### src/rtl/debounce4.sv
// Four-channel 2-flop synchronizer and debouncer with registered levels and
// one-cycle rise/fall strobes per channel.
module debounce4 #(
    parameter int unsigned STABLE_CYCLES = 12000,
    parameter int unsigned CNT_WIDTH     = 14
) (
    input  logic       clk,
    input  logic       rstn,
    input  logic [3:0] btn,
    output logic       x0,
    output logic       x1,
    output logic       x2,
    output logic       x3,
    output logic [3:0] rise,
    output logic [3:0] fall
);

    typedef enum logic [1:0] {
        StLow,
        StWaitHigh,
        StHigh,
        StWaitLow
    } state_e;

    localparam logic [CNT_WIDTH-1:0] CntLast = CNT_WIDTH'(STABLE_CYCLES - 1);
    localparam logic [CNT_WIDTH-1:0] CntOne  = CNT_WIDTH'(1);

    logic [3:0] m_q;
    logic [3:0] s_q;
    logic [3:0] db;

    always_ff @(posedge clk) begin
        if (!rstn) begin
            m_q <= '0;
            s_q <= '0;
        end else begin
            m_q <= btn;
            s_q <= m_q;
        end
    end

    for (genvar i = 0; i < 4; i++) begin : g_chan
        state_e               state_q, state_d;
        logic [CNT_WIDTH-1:0] cnt_q, cnt_d;
        logic                 db_q, db_d;
        logic                 rise_q, rise_d;
        logic                 fall_q, fall_d;

        always_ff @(posedge clk) begin
            if (!rstn) begin
                state_q <= StLow;
                cnt_q   <= '0;
                db_q    <= 1'b0;
                rise_q  <= 1'b0;
                fall_q  <= 1'b0;
            end else begin
                state_q <= state_d;
                cnt_q   <= cnt_d;
                db_q    <= db_d;
                rise_q  <= rise_d;
                fall_q  <= fall_d;
            end
        end

        always_comb begin
            state_d = state_q;
            cnt_d   = cnt_q;
            rise_d  = 1'b0;
            fall_d  = 1'b0;
            unique case (state_q)
                StLow: begin
                    if (s_q[i]) begin
                        state_d = StWaitHigh;
                        cnt_d   = CntOne;
                    end
                end
                StWaitHigh: begin
                    if (!s_q[i]) begin
                        // Bounce: drop all accumulated credit.
                        state_d = StLow;
                        cnt_d   = '0;
                    end else if (cnt_q == CntLast) begin
                        state_d = StHigh;
                        cnt_d   = '0;
                        rise_d  = 1'b1;
                    end else begin
                        cnt_d = cnt_q + CntOne;
                    end
                end
                StHigh: begin
                    if (!s_q[i]) begin
                        state_d = StWaitLow;
                        cnt_d   = CntOne;
                    end
                end
                StWaitLow: begin
                    if (s_q[i]) begin
                        state_d = StHigh;
                        cnt_d   = '0;
                    end else if (cnt_q == CntLast) begin
                        state_d = StLow;
                        cnt_d   = '0;
                        fall_d  = 1'b1;
                    end else begin
                        cnt_d = cnt_q + CntOne;
                    end
                end
                default: begin
                    state_d = StLow;
                    cnt_d   = '0;
                end
            endcase
            // Level is registered alongside the state so outputs come straight from flops.
            db_d = (state_d == StHigh) || (state_d == StWaitLow);
        end

        assign db[i]   = db_q;
        assign rise[i] = rise_q;
        assign fall[i] = fall_q;
    end

    assign x0 = db[0];
    assign x1 = db[1];
    assign x2 = db[2];
    assign x3 = db[3];

endmodule
### config.mk
export PLATFORM = ihp-sg13g2
export DESIGN_NAME = debounce4
export DESIGN_NICKNAME = d
export VERILOG_FILES = /design/src/rtl/debounce4.sv
export SDC_FILE = /design/constraint.sdc
export NUM_CORES = 1
export LEC_CHECK = 0
export BUFFER_PORTS_ARGS = -buffer_cell sg13g2_buf_2
export CAP_MARGIN = 20
export CORE_ASPECT_RATIO = 0.75
export CORE_MARGIN = 20
export CORE_UTILIZATION = 50
export CTS_CLUSTER_DIAMETER = 40
export DETAILED_ROUTE_END_ITERATION = 12
export PLACE_DENSITY = 0.69
export SYNTH_ARGS = -nofsm -noshare
export SYNTH_HDL_FRONTEND = slang
export SYNTH_SLANG_ARGS = --single-unit
### constraint.sdc
create_clock -name clk -period 3.3 [get_ports clk]
set_input_delay 0.825 -clock clk [delete_from_list [all_inputs] [get_ports clk]]
set_output_delay 0.825 -clock clk [all_outputs]
set_load 0.02 [all_outputs]
# Word level (Yosys, flattened, before mapping)
# Cells that the tools add are included.
[word_totals]
regBits = 84
latch_bits = 0
ram_bits = 0
rom_bits = 0
out_inout_bits = 12
wordCells = 139
memories = 0
[classes]
n_addsub = 4
n_mul = 0
n_div = 0
n_lt_le_gt_ge = 0
eq_ne = 32
n_shift = 0
mux = 56
bitwise_logic = 5
n_reduce_logical = 20
[ops]
columns = ["cell", "count"]
rows = [
  ["$mux 14", 20],
  ["$pmux 14 s4", 4],
  ["$add 14x1->14 const B", 4],
  ["$eq 14x14->1 const B", 4],
  ["$mux 2", 24],
  ["$eq 2x2->1 const B", 16],
  ["$pmux 2 s4", 4],
  ["$ne 2x2->1 const B", 8],
  ["$reduce_and 3->1", 4],
  ["$reduce_or 3->1", 4],
  ["$eq 2x1->1 const B", 4],
  ["$logic_not 2->1", 4],
  ["$reduce_and 2->1", 4],
  ["$not 1->1", 5],
  ["$logic_or 1x1->1", 4],
  ["$mux 1", 4],
]

# Logic depth before layout (Yosys ltp)
# Gate-level depths: netlist of the first run.
[logic_depth]
ltp_word = 6
mapped_depth = 9

# Least setup slack after synthesis of the first run
# OpenSTA, ideal clock, no wires.
[synth_path]
path_type = "in2reg"
start = "input port rstn"
end = "register g_chan[2].cnt_q[6]"
setup_ps = 127
arrival_time_ps = 1552
required_ps = 3173
setup_slack_ps = 1621
stages = 7
cell_sequence = "buf_1 -> nand2_1 -> nand2b_1 -> a21oi_1 -> buf_2 -> nand4_1 -> o21ai_1"
[synth_lines]
columns = ["element", "line_no", "text"]
rows = [
  ["start: declaration", "8", "input logic rstn,"],
  ["end signal: assignment", "58", "cnt_q <= cnt_d;"],
  ["end: declaration", "44", "logic [CNT_WIDTH-1:0] cnt_q, cnt_d;"],
]

==> reports/qor.yml, run 1 <==
wl_per_cell_microns: 19.74
postRouteWirelength_microns: 11350
syn_to_final_growth_pct: 15.55
globalRouteOverflowTotal: 0
rsz0062_at_grt: "no"
dr.pass1.iters: 4
p_per_area_nw_per_um2: 268.2
cts_setup_buffers: 0
drv_cap: 0
cp.required_ns: 3.47
clk_pin_slew_ns: 0.03
ir_drop_mv: 14.24
cts_root_buf: "buf_8"
ctsHtreeMaxLevel: 4
hold_viol_final: 0
cp.arrival_ns: 1.95
crit_buf_inv: 3
die_w_microns: 183.9
drtIter0Drc: 155
status: "finished, violations left"
crit_cells: 8
clock_sinks: 80
cts_tree: "done"
syn_area_per_cell_sq_um: 15.73
reg2regPathDepth: 6
rows: 27
grt_pass1_vias: 3430
antenna_found_initial: 0
setup_violations: 0
critPathKind: "input port to flip-flop"
insertion_delay_ns: 0.29
io_pins: 18
dieArea_sq_um: 27210
hold_class: "flip-flop to flip-flop"
synth_cells: 494
synthTopCellsByArea: "dfrbpq_1 (50%), nor2_1 (5.0%), o21ai_1 (4.4%)"
fin_crit_sh_pct: 54.22
ant_nets: 0
total_power_mw: 2.408
critPathLaunchType: "input port"
io_buffers: 17
synth.distinct_cells: 31
vias: 3347
p_leak_nw: 399.5
crit_chain: "buf_2, buf_1, nand2_1, nand2b_1, a21oi_1, buf_1, a21oi_1, a21oi_1"
core_sq_um: 14650
antenna_cells: 0
slew_headroom_pct: 84.85
nWellTaps: 0
grt_use_total_pct: 5.961
yosysMostFrequentCell: "dfrbpq_1"
layout-drive-gt1-share_pct: 6.783
cts.path.max_buffers: 2
crit_top_cell: "a21oi_1"
fp.dieH_microns: 148.0
synth_top_area_share_pct: 50.45
hold_buffers: 0
skew_ns: 0.004419
syn_area_sq_um: 7769
ys.flop_type: "dfrbpq_1"
netlist_top_cells_count: "dfrbpq_1 (80), nor2_1 (53), o21ai_1 (38)"
ctsResizeCount: 0
synth.yosys.seq_area_share_pct: 50.45
yosysTopAreaCell: "dfrbpq_1"
worstPathMaxFanout: 8
holdWs_ns: 0.2666
drc: 0
place.gp.congestion: 0.4934
vias_per_cell: 5.821
min_path_cells: 1
layout_min_cycle_time_ns: 1.789
synth_seq_cells: 80
final_max_slew_viol_count: 0
place_hpwl_microns: 8359
grt_pass1_wl_microns: 19070
cts_made_buffers: 17
tns_ns: 0
crit_path_max_incr_delay_ns: 0.20
initial_utilization_pct: 53.04
worst_pin_slew_ns: 0.3797
crit_family: "buffers and inverters"
cp_slowest_cell: "buf_1"
end_kind: "flip-flop"
violations: "max-fanout violations"
fin_nets: 583
drv_fanout: 1
grt_max_degree: 17
fmax_mhz: 558.9
fill_cells: 754
yosys_warnings: 1
sequential cells by signal, summed over array words and instances, names as in the netlist:
name            count
m_q                 4
g_chan.state_q      8
g_chan.fall_q       4
g_chan.rise_q       4
s_q                 4
g_chan.cnt_q       56
logic make-up (layout without fill, tap and decap cells):
group	after synthesis	count (layout)	share of synthesized area, %
compound gates	88	88	10.99
xor+xnor	20	20	3.737
flops	80	80	50.45
simple gates	231	231	27.21
mux	5	5	1.168
other cells	1	80	0.09342
buf+inv	69	71	6.353
routing by layer:
metal	routed length, microns	up-vias	global-route usage (%)
Metal2	5836	1478	13.78
Metal1	-	1828	-
Metal5	0	-	0
Metal4	163	0	0.05040
Metal3	5353	41	10.40
report_power, final:
part	internal (mW)	switching, mW
clock network	0.724	0.303
registers	1.33	0.00674
logic	0.0127	0.0357
total	2.06	0.345
worst paths after layout:
check	startpoint	endpoint	slack, ns
max reg2reg	g_chan[1].state_q[1]	g_chan[1].cnt_q[13]	1.81
min	m_q[2]	s_q[2]	0.27
max	rstn	g_chan[2].cnt_q[11]	1.51
min reg2reg	m_q[2]	s_q[2]	0.27
layout by cell type, fill, tap and decap left out, types with 13 or more instances in the layout:
cell,Yosys,routed
and2_1,23,23
nand3_1,24,24
nand2b_1,13,13
nand2_1,32,32
nor3_1,13,13
nor2_1,53,53
tiehi,1,80
nand4_1,21,21
xor2_1,15,15
inv_1,24,24
a21oi_1,32,32
dfrbpq_1,80,80
buf_16,0,16
buf_1,31,13
buf_2,12,17
o21ai_1,38,38
final cells by class:
cell class | count | area, sq um | share of cell area (%)
Multi-Input combinational cell | 344 | 3349 | 37.31
Tie cell | 80 | 580.6 | 6.467
Sequential cell | 80 | 3919 | 43.65
Clock buffer | 17 | 749.3 | 8.347
Inverter | 24 | 130.6 | 1.455
Timing Repair Buffer | 30 | 248.6 | 2.769
stage by stage:
stage,setup slack [ns],std cells,cell area [sq um],util [%]
after floorplan,1.621,573,8343,-
after global placement,1.326,558,8228,56.17
after detailed placement,1.232,558,8228,56.17
after CTS,1.539,575,8978,61.29
after global routing,1.426,575,8978,61.29
final,1.511,575,8978,61.29
Note: power is estimated with default switching activity, not from simulation.
==> run 2: changes to the inputs <==
==> constraint.sdc (replaced) <==
create_clock -name clk -period 1.8 [get_ports clk]
set_input_delay 0.45 -clock clk [delete_from_list [all_inputs] [get_ports clk]]
set_output_delay 0.45 -clock clk [all_outputs]
set_load 0.02 [all_outputs]
==> run 2 against run 1 <==
The flow still finishes with violations (max-fanout violations); cell area unchanged; total power rose by 83%; non-clock buffer count stayed put; worst setup slack worse by 1.2 ns; register-to-register slack worse by 1.5 ns; routed wire length grew 2.3%; first-iteration DRC count shrank 10%; hold slack got worse by 0.0063 ns; global-route usage increased by 0.058 points; largest cell class unchanged; sequential share of layout area unchanged; sequential power increased by 83%.
==> reports/qor.yml, run 2 (synthesis results as in run 1) <==
skew_ns: 0.003518  # was 0.004419 ns
top_register: "g_chan.cnt_q"  # unchanged
grt_pass1_vias: 3300  # was 3430
end_kind: "flip-flop"  # unchanged
hold_buffers: 0  # unchanged
drc: 0  # unchanged
worstPathMaxFanout: 7  # was 8
crit_top_cell: "nand3_1"  # was a21oi_1
crit_chain: "xor2_1, nand3_1, a21oi_2, buf_1, nand3_1, o21ai_1"  # was buf_2, buf_1, nand2_1, nand2b_1, a21oi_1, buf_1, a21oi_1, a21oi_1
vias_per_cell: 5.816  # was 5.821
critPathKind: "flip-flop to flip-flop"  # was input port to flip-flop
p_leak_nw: 404.6  # was 399.5 nW
reg2reg_slack_ns: 0.35  # was 1.81 ns
postRouteWirelength_microns: 11610  # was 11350 microns
globalRouteOverflowTotal: 0  # unchanged
hold_path_startpoint: "m_q[2]"  # unchanged
min_path_cells: 1  # unchanged
cts_root_buf: "buf_8"  # unchanged
setup_violations: 0  # unchanged
p_sw_uw: 621.8  # was 345.2 uW
cts_setup_buffers: 0  # unchanged
io_pins: 18  # unchanged
clk_pin_slew_ns: 0.03  # about the same
grt_use_total_pct: 6.019  # was 5.961%
layout_min_cycle_time_ns: 1.453
ir_drop_mv: 6.087  # was 14.24 mV
p_clk_share_pct: 42.5  # was 42.7%
hold_class: "flip-flop to flip-flop"  # unchanged
ctsResizeCount: 0  # unchanged
reg_top3: "g_chan.cnt_q x56, g_chan.state_q x8"  # unchanged
cp.arrival_ns: 1.61  # was 1.95 ns
syn_to_final_growth_pct: 15.55  # unchanged
largest_reg_flops: 56  # unchanged
netSwitchingFraction_pct: 14.12  # was 14.34%
cts_made_buffers: 17  # unchanged
wl_metal4_microns: 214  # was 163 microns
antenna_found_initial: 0  # unchanged
final_cell_mix: "dfrbpq_1 (80), tiehi (80), nor2_1 (53)"  # unchanged
reg2regPathDepth: 6  # unchanged
wl_per_cell_microns: 20.19  # was 19.74 microns
place.gp.congestion: 0.4918  # was 0.4934
holdWs_ns: 0.2603  # was 0.2666 ns
drv_fanout: 1  # unchanged
initial_utilization_pct: 53.04  # unchanged
dr.pass1.iters: 4  # unchanged
final_max_slew_viol_count: 0  # unchanged
post-route-util_pct: 61.29  # unchanged
fin_crit_sh_pct: 80.74
grt_pass1_wl_microns: 19350  # was 19070 microns
rows: 27  # unchanged
seqPwrFrac_pct: 55.5  # was 55.3%
core_sq_um: 14650  # unchanged
hold_viol_final: 0  # unchanged
violations: "max-fanout violations"  # unchanged
grt_max_degree: 17  # unchanged
dieArea_sq_um: 27210  # unchanged
status: "finished, violations left"  # unchanged
io_buffers: 17  # unchanged
layout-drive-gt1-share_pct: 6.783  # unchanged
tns_ns: 0  # unchanged
drv_cap: 0  # unchanged
antenna_cells: 0  # unchanged
ctsHtreeMaxLevel: 4  # unchanged
metal3_length_microns: 5272  # was 5353 microns
ant_nets: 0  # unchanged
cts_tree: "done"  # unchanged
crit_buf_inv: 1  # was 3
drtIter0Drc: 139  # was 155
critPathLaunchType: "flip-flop"  # was input port
wl_metal2_microns: 6123  # was 5836 microns
worst_pin_slew_ns: 0.3426  # was 0.3797 ns
place_hpwl_microns: 8663  # was 8359 microns
cts.path.max_buffers: 2  # unchanged
nWellTaps: 0  # unchanged
fp.dieH_microns: 148.0  # unchanged
vias: 3344  # was 3347
crit_path_max_incr_delay_ns: 0.27  # was 0.20 ns
r2r_start: "s_q[1]"  # was g_chan[1].state_q[1]
hold_end: "s_q[2]"  # unchanged
fin_nets: 583  # unchanged
crit_family: "simple AND/OR/NAND/NOR gates"  # was buffers and inverters
p_int_mw: 3.780  # was 2.062 mW
power_frac_comb_pct: 2.0  # about the same
r2r_end: "g_chan[1].cnt_q[9]"  # was g_chan[1].cnt_q[13]
slew_headroom_pct: 86.33  # was 84.85%
rsz0062_at_grt: "no"  # unchanged
cp.required_ns: 1.96  # was 3.47 ns
insertion_delay_ns: 0.29  # about the same
fmax_mhz: 688.1
p_per_area_nw_per_um2: 490.4  # was 268.2 nW/um^2
die_w_microns: 183.9  # unchanged
clock_sinks: 80  # unchanged
cp_slowest_cell: "xor2_1"  # was buf_1
==> run 2: cell counts in the layout (fill, tap and decap cells not counted) <==
No cell type changed its count.
==> run 2: layer usage <==
layer	vias to the layer above	global-route usage [%]	part of all wire [%]
Metal1	1830	-	-
Metal2	1461	14.65	53
Metal3	53	9.980	45
Metal4	0	0	1.8
Metal5	-	0	0
==> run 2: how the worst max path moves through the flow <==
stage | startpoint | end | slack (ns) | cells after the start
floorplan | rstn | g_chan[2].cnt_q[6] | 0.50 | 7
global placement | rstn | g_chan[1].cnt_q[13] | 0.31 | 6
detailed placement | rstn | g_chan[1].cnt_q[13] | 0.26 | 6
CTS | g_chan[1].state_q[1] | g_chan[1].cnt_q[9] | 0.34 | 6
global route | s_q[1] | g_chan[1].cnt_q[9] | 0.14 | 6
finish | s_q[1] | g_chan[1].cnt_q[9] | 0.35 | 6
==> run 2: stage by stage <==
step | cells | setup slack [ns] | instance area [sq um] | power [mW]
final | 575 | 0.3466 | 8978 | 4.402
after global routing | 575 | 0.1449 | 8978 | 4.525
after CTS | 575 | 0.3393 | 8978 | 4.434
after detailed placement | 558 | 0.2635 | 8228 | 2.548
after global placement | 558 | 0.3125 | 8228 | 2.546
after floorplan | 573 | 0.4958 | 8343 | 2.531
==> run 2: power by group through the flow <==
| stage | sequential [mW] | combinational (mW) | clock [mW] |
|---|---|---|---|
| 3_5_place_dp | 2.46 | 0.0857 | 0 |
| 4_1_cts | 2.44 | 0.0859 | 1.91 |
| 3_3_place_gp | 2.46 | 0.0846 | 0 |
| 2_1_floorplan | 2.45 | 0.0766 | 0 |
| 5_1_grt | 2.44 | 0.101 | 1.98 |
| 6_report | 2.44 | 0.0882 | 1.87 |
==> run 2: final cells by class <==
type	count	area [sq um]
clock buffer	17	749.3
fill	741	5670
timing repair buffer	30	248.6
inverter	24	130.6
sequential	80	3919
multi-input combinational	344	3349
tie	80	580.6
==> run 3: changes to the inputs <==
==> constraint.sdc (replaced) <==
create_clock -name clk -period 1.5 [get_ports clk]
set_input_delay 0.375 -clock clk [delete_from_list [all_inputs] [get_ports clk]]
set_output_delay 0.375 -clock clk [all_outputs]
set_load 0.02 [all_outputs]
==> run 3 against run 2 <==
The flow still finishes with violations (max-fanout violations); via count rose by 3.3%; total power rose by 20%; flip-flop and latch count did not move; non-clock buffer count grew 5; first-iteration DRC count is 83% higher; cell area grew 0.42%; clock power rose by 21%; critical path type unchanged; largest cell class unchanged; largest power group unchanged.
==> reports/qor.yml, run 3 (synthesis results as in run 1) <==
status: "finished, violations left"  # unchanged
violations: "max-fanout violations"  # unchanged
ctsHtreeMaxLevel: 4  # unchanged
io_buffers: 17  # unchanged
setup_ws_ns: 0.08847  # was 0.3466 ns
worst_pin_slew_ns: 0.3515  # was 0.3426 ns
dr.pass1.iters: 4  # unchanged
rsz0062_at_grt: "no"  # unchanged
ctsResizeCount: 0  # unchanged
fp.dieH_microns: 148.0  # unchanged
syn_to_final_growth_pct: 16.04  # was 15.55%
cts_tree: "done"  # unchanged
grt_pass1_vias: 3489  # was 3300
dieArea_sq_um: 27210  # unchanged
p_leak_nw: 396.9  # was 404.6 nW
crit_top_cell: "nand3_1"  # unchanged
clk_pin_slew_ns: 0.03  # about the same
final_max_slew_viol_count: 0  # unchanged
wl_metal2_microns: 6362  # was 6123 microns
dp_cells: 563  # was 558
vias_per_cell: 5.955  # was 5.816
metal3_length_microns: 5384  # was 5272 microns
power_frac_comb_pct: 2.1  # was 2.0%
slew_headroom_pct: 85.98  # was 86.33%
layout_min_cycle_time_ns: 1.412  # was 1.453 ns
insertion_delay_ns: 0.29  # about the same
hold_buffers: 0  # unchanged
cts_setup_buffers: 0  # unchanged
drv_cap: 0  # unchanged
p_sw_uw: 760.1  # was 621.8 uW
crit_chain: "nand3_1, nor2_1, a21oi_2, buf_1, nand3_1, o21ai_1"  # was xor2_1, nand3_1, a21oi_2, buf_1, nand3_1, o21ai_1
p_per_area_nw_per_um2: 587.6  # was 490.4 nW/um^2
hold_class: "input port to flip-flop"  # was flip-flop to flip-flop
drc: 0  # unchanged
total_power_mw: 5.298  # was 4.402 mW
drv_fanout: 1  # unchanged
ant_nets: 0  # unchanged
final_cells: 580  # was 575
reg_top3: "g_chan.cnt_q x56, g_chan.state_q x8"  # unchanged
antenna_found_initial: 0  # unchanged
fin_nets: 588  # was 583
place_hpwl_microns: 8734  # was 8663 microns
cp_slowest_cell: "nor2_1"  # was xor2_1
die_w_microns: 183.9  # unchanged
place.gp.congestion: 0.4897  # was 0.4918
top_register: "g_chan.cnt_q"  # unchanged
grt_pass1_wl_microns: 20120  # was 19350 microns
crit_path_max_incr_delay_ns: 0.28  # was 0.27 ns
final_cell_mix: "dfrbpq_1 (80), tiehi (80), nor2_1 (53)"  # unchanged
fmax_mhz: 708.5  # was 688.1 MHz
cts_root_buf: "buf_8"  # unchanged
cts.path.max_buffers: 2  # unchanged
cts_made_buffers: 17  # unchanged
wl_metal4_microns: 178  # was 214 microns
io_pins: 18  # unchanged
grt_max_degree: 17  # unchanged
antenna_cells: 0  # unchanged
skew_ns: 0.005196  # was 0.003518 ns
hold_viol_final: 0  # unchanged
p_clk_share_pct: 42.6  # was 42.5%
largest_reg_flops: 56  # unchanged
clock_sinks: 80  # unchanged
netSwitchingFraction_pct: 14.35  # was 14.12%
nWellTaps: 0  # unchanged
layout-drive-gt1-share_pct: 6.897  # was 6.783%
seqPwrFrac_pct: 55.3  # was 55.5%
postRouteWirelength_microns: 11940  # was 11610 microns
setup_violations: 0  # unchanged
core_sq_um: 14650  # unchanged
seqCellArea_sq_um: 3919  # unchanged
place_area_sq_um: 8266  # was 8228 sq um
postLayoutCellArea_sq_um: 9016  # was 8978 sq um
grt_use_total_pct: 6.248  # was 6.019%
ir_drop_mv: 9.463  # was 6.087 mV
fin_crit_sh_pct: 94.10  # was 80.74%
place_ws_ns: 0.1211  # was 0.2635 ns
critPathLaunchType: "flip-flop"  # unchanged
multiInputGateArea_sq_um: 3349  # unchanged
drtIter0Drc: 254  # was 139
cp.required_ns: 1.66  # was 1.96 ns
end_kind: "flip-flop"  # unchanged
rows: 27  # unchanged
cp.arrival_ns: 1.57  # was 1.61 ns
tns_ns: 0  # unchanged
fill_cells: 765  # was 741
globalRouteOverflowTotal: 0  # unchanged
p_int_mw: 4.538  # was 3.780 mW
worstPathMaxFanout: 8  # was 7
wl_per_cell_microns: 20.59  # was 20.19 microns
vias: 3454  # was 3344
initial_utilization_pct: 53.04  # unchanged
critPathKind: "flip-flop to flip-flop"  # unchanged
-- run 3: cell types whose count changed in the layout (fill, tap and decap cells not counted), sizes merged --
cell,change
buf,+5
-- run 3: path summary, 6_finish.rpt --
path | from | to | slack (ns) | cells past startpoint
max | g_chan[1].cnt_q[0] | g_chan[1].cnt_q[7] | 0.09 | 6
min | btn[1] | m_q[1] | 0.24 | 2
max reg2reg | g_chan[1].cnt_q[0] | g_chan[1].cnt_q[7] | 0.09 | 6
min reg2reg | m_q[3] | s_q[3] | 0.26 | 1
-- run 3: critical path: cells and delay by family (launching register included) --
family	cells	cell delay (ns)
AO/OA/AOI/OAI	2	0.30
buffers and inverters	1	0.13
flip-flops	1	0.24
AND/OR/NAND/NOR	3	0.61
-- run 3: metal layers --
layer,vias to the layer above,global-route usage [%],part of all wire [%]
Metal2,1551,15.51,53
Metal4,2,0,1.5
Metal5,-,0,0.15
Metal1,1845,-,-
Metal3,56,10.13,45
-- run 3: power by group through the flow --
| stage | Clock, mW | Sequential, mW | Combinational (mW) |
|---|---|---|---|
| 3_5_place_dp | 0 | 2.96 | 0.106 |
| 5_1_grt | 2.39 | 2.93 | 0.127 |
| 2_1_floorplan | 0 | 2.95 | 0.0919 |
| 6_report | 2.26 | 2.93 | 0.109 |
| 4_1_cts | 2.30 | 2.93 | 0.107 |
| 3_3_place_gp | 0 | 2.95 | 0.105 |
-- run 3: cell type report --
class	instances	area share [%]
repair buffers	35	3.180
clock buffers	17	8.312
multi-input cells	344	37.15
flip-flops and latches	80	43.47
tie cells	80	6.440
inverters	24	1.449
-- run 3: through the flow --
stage | hold slack (ns) | util (%)
global route | 0.2180 | 61.55
CTS | 0.2234 | 61.55
global placement | 0.2519 | 56.44
floorplan | 0.2490 | -
finish | 0.2366 | 61.55
detailed placement | 0.2547 | 56.44
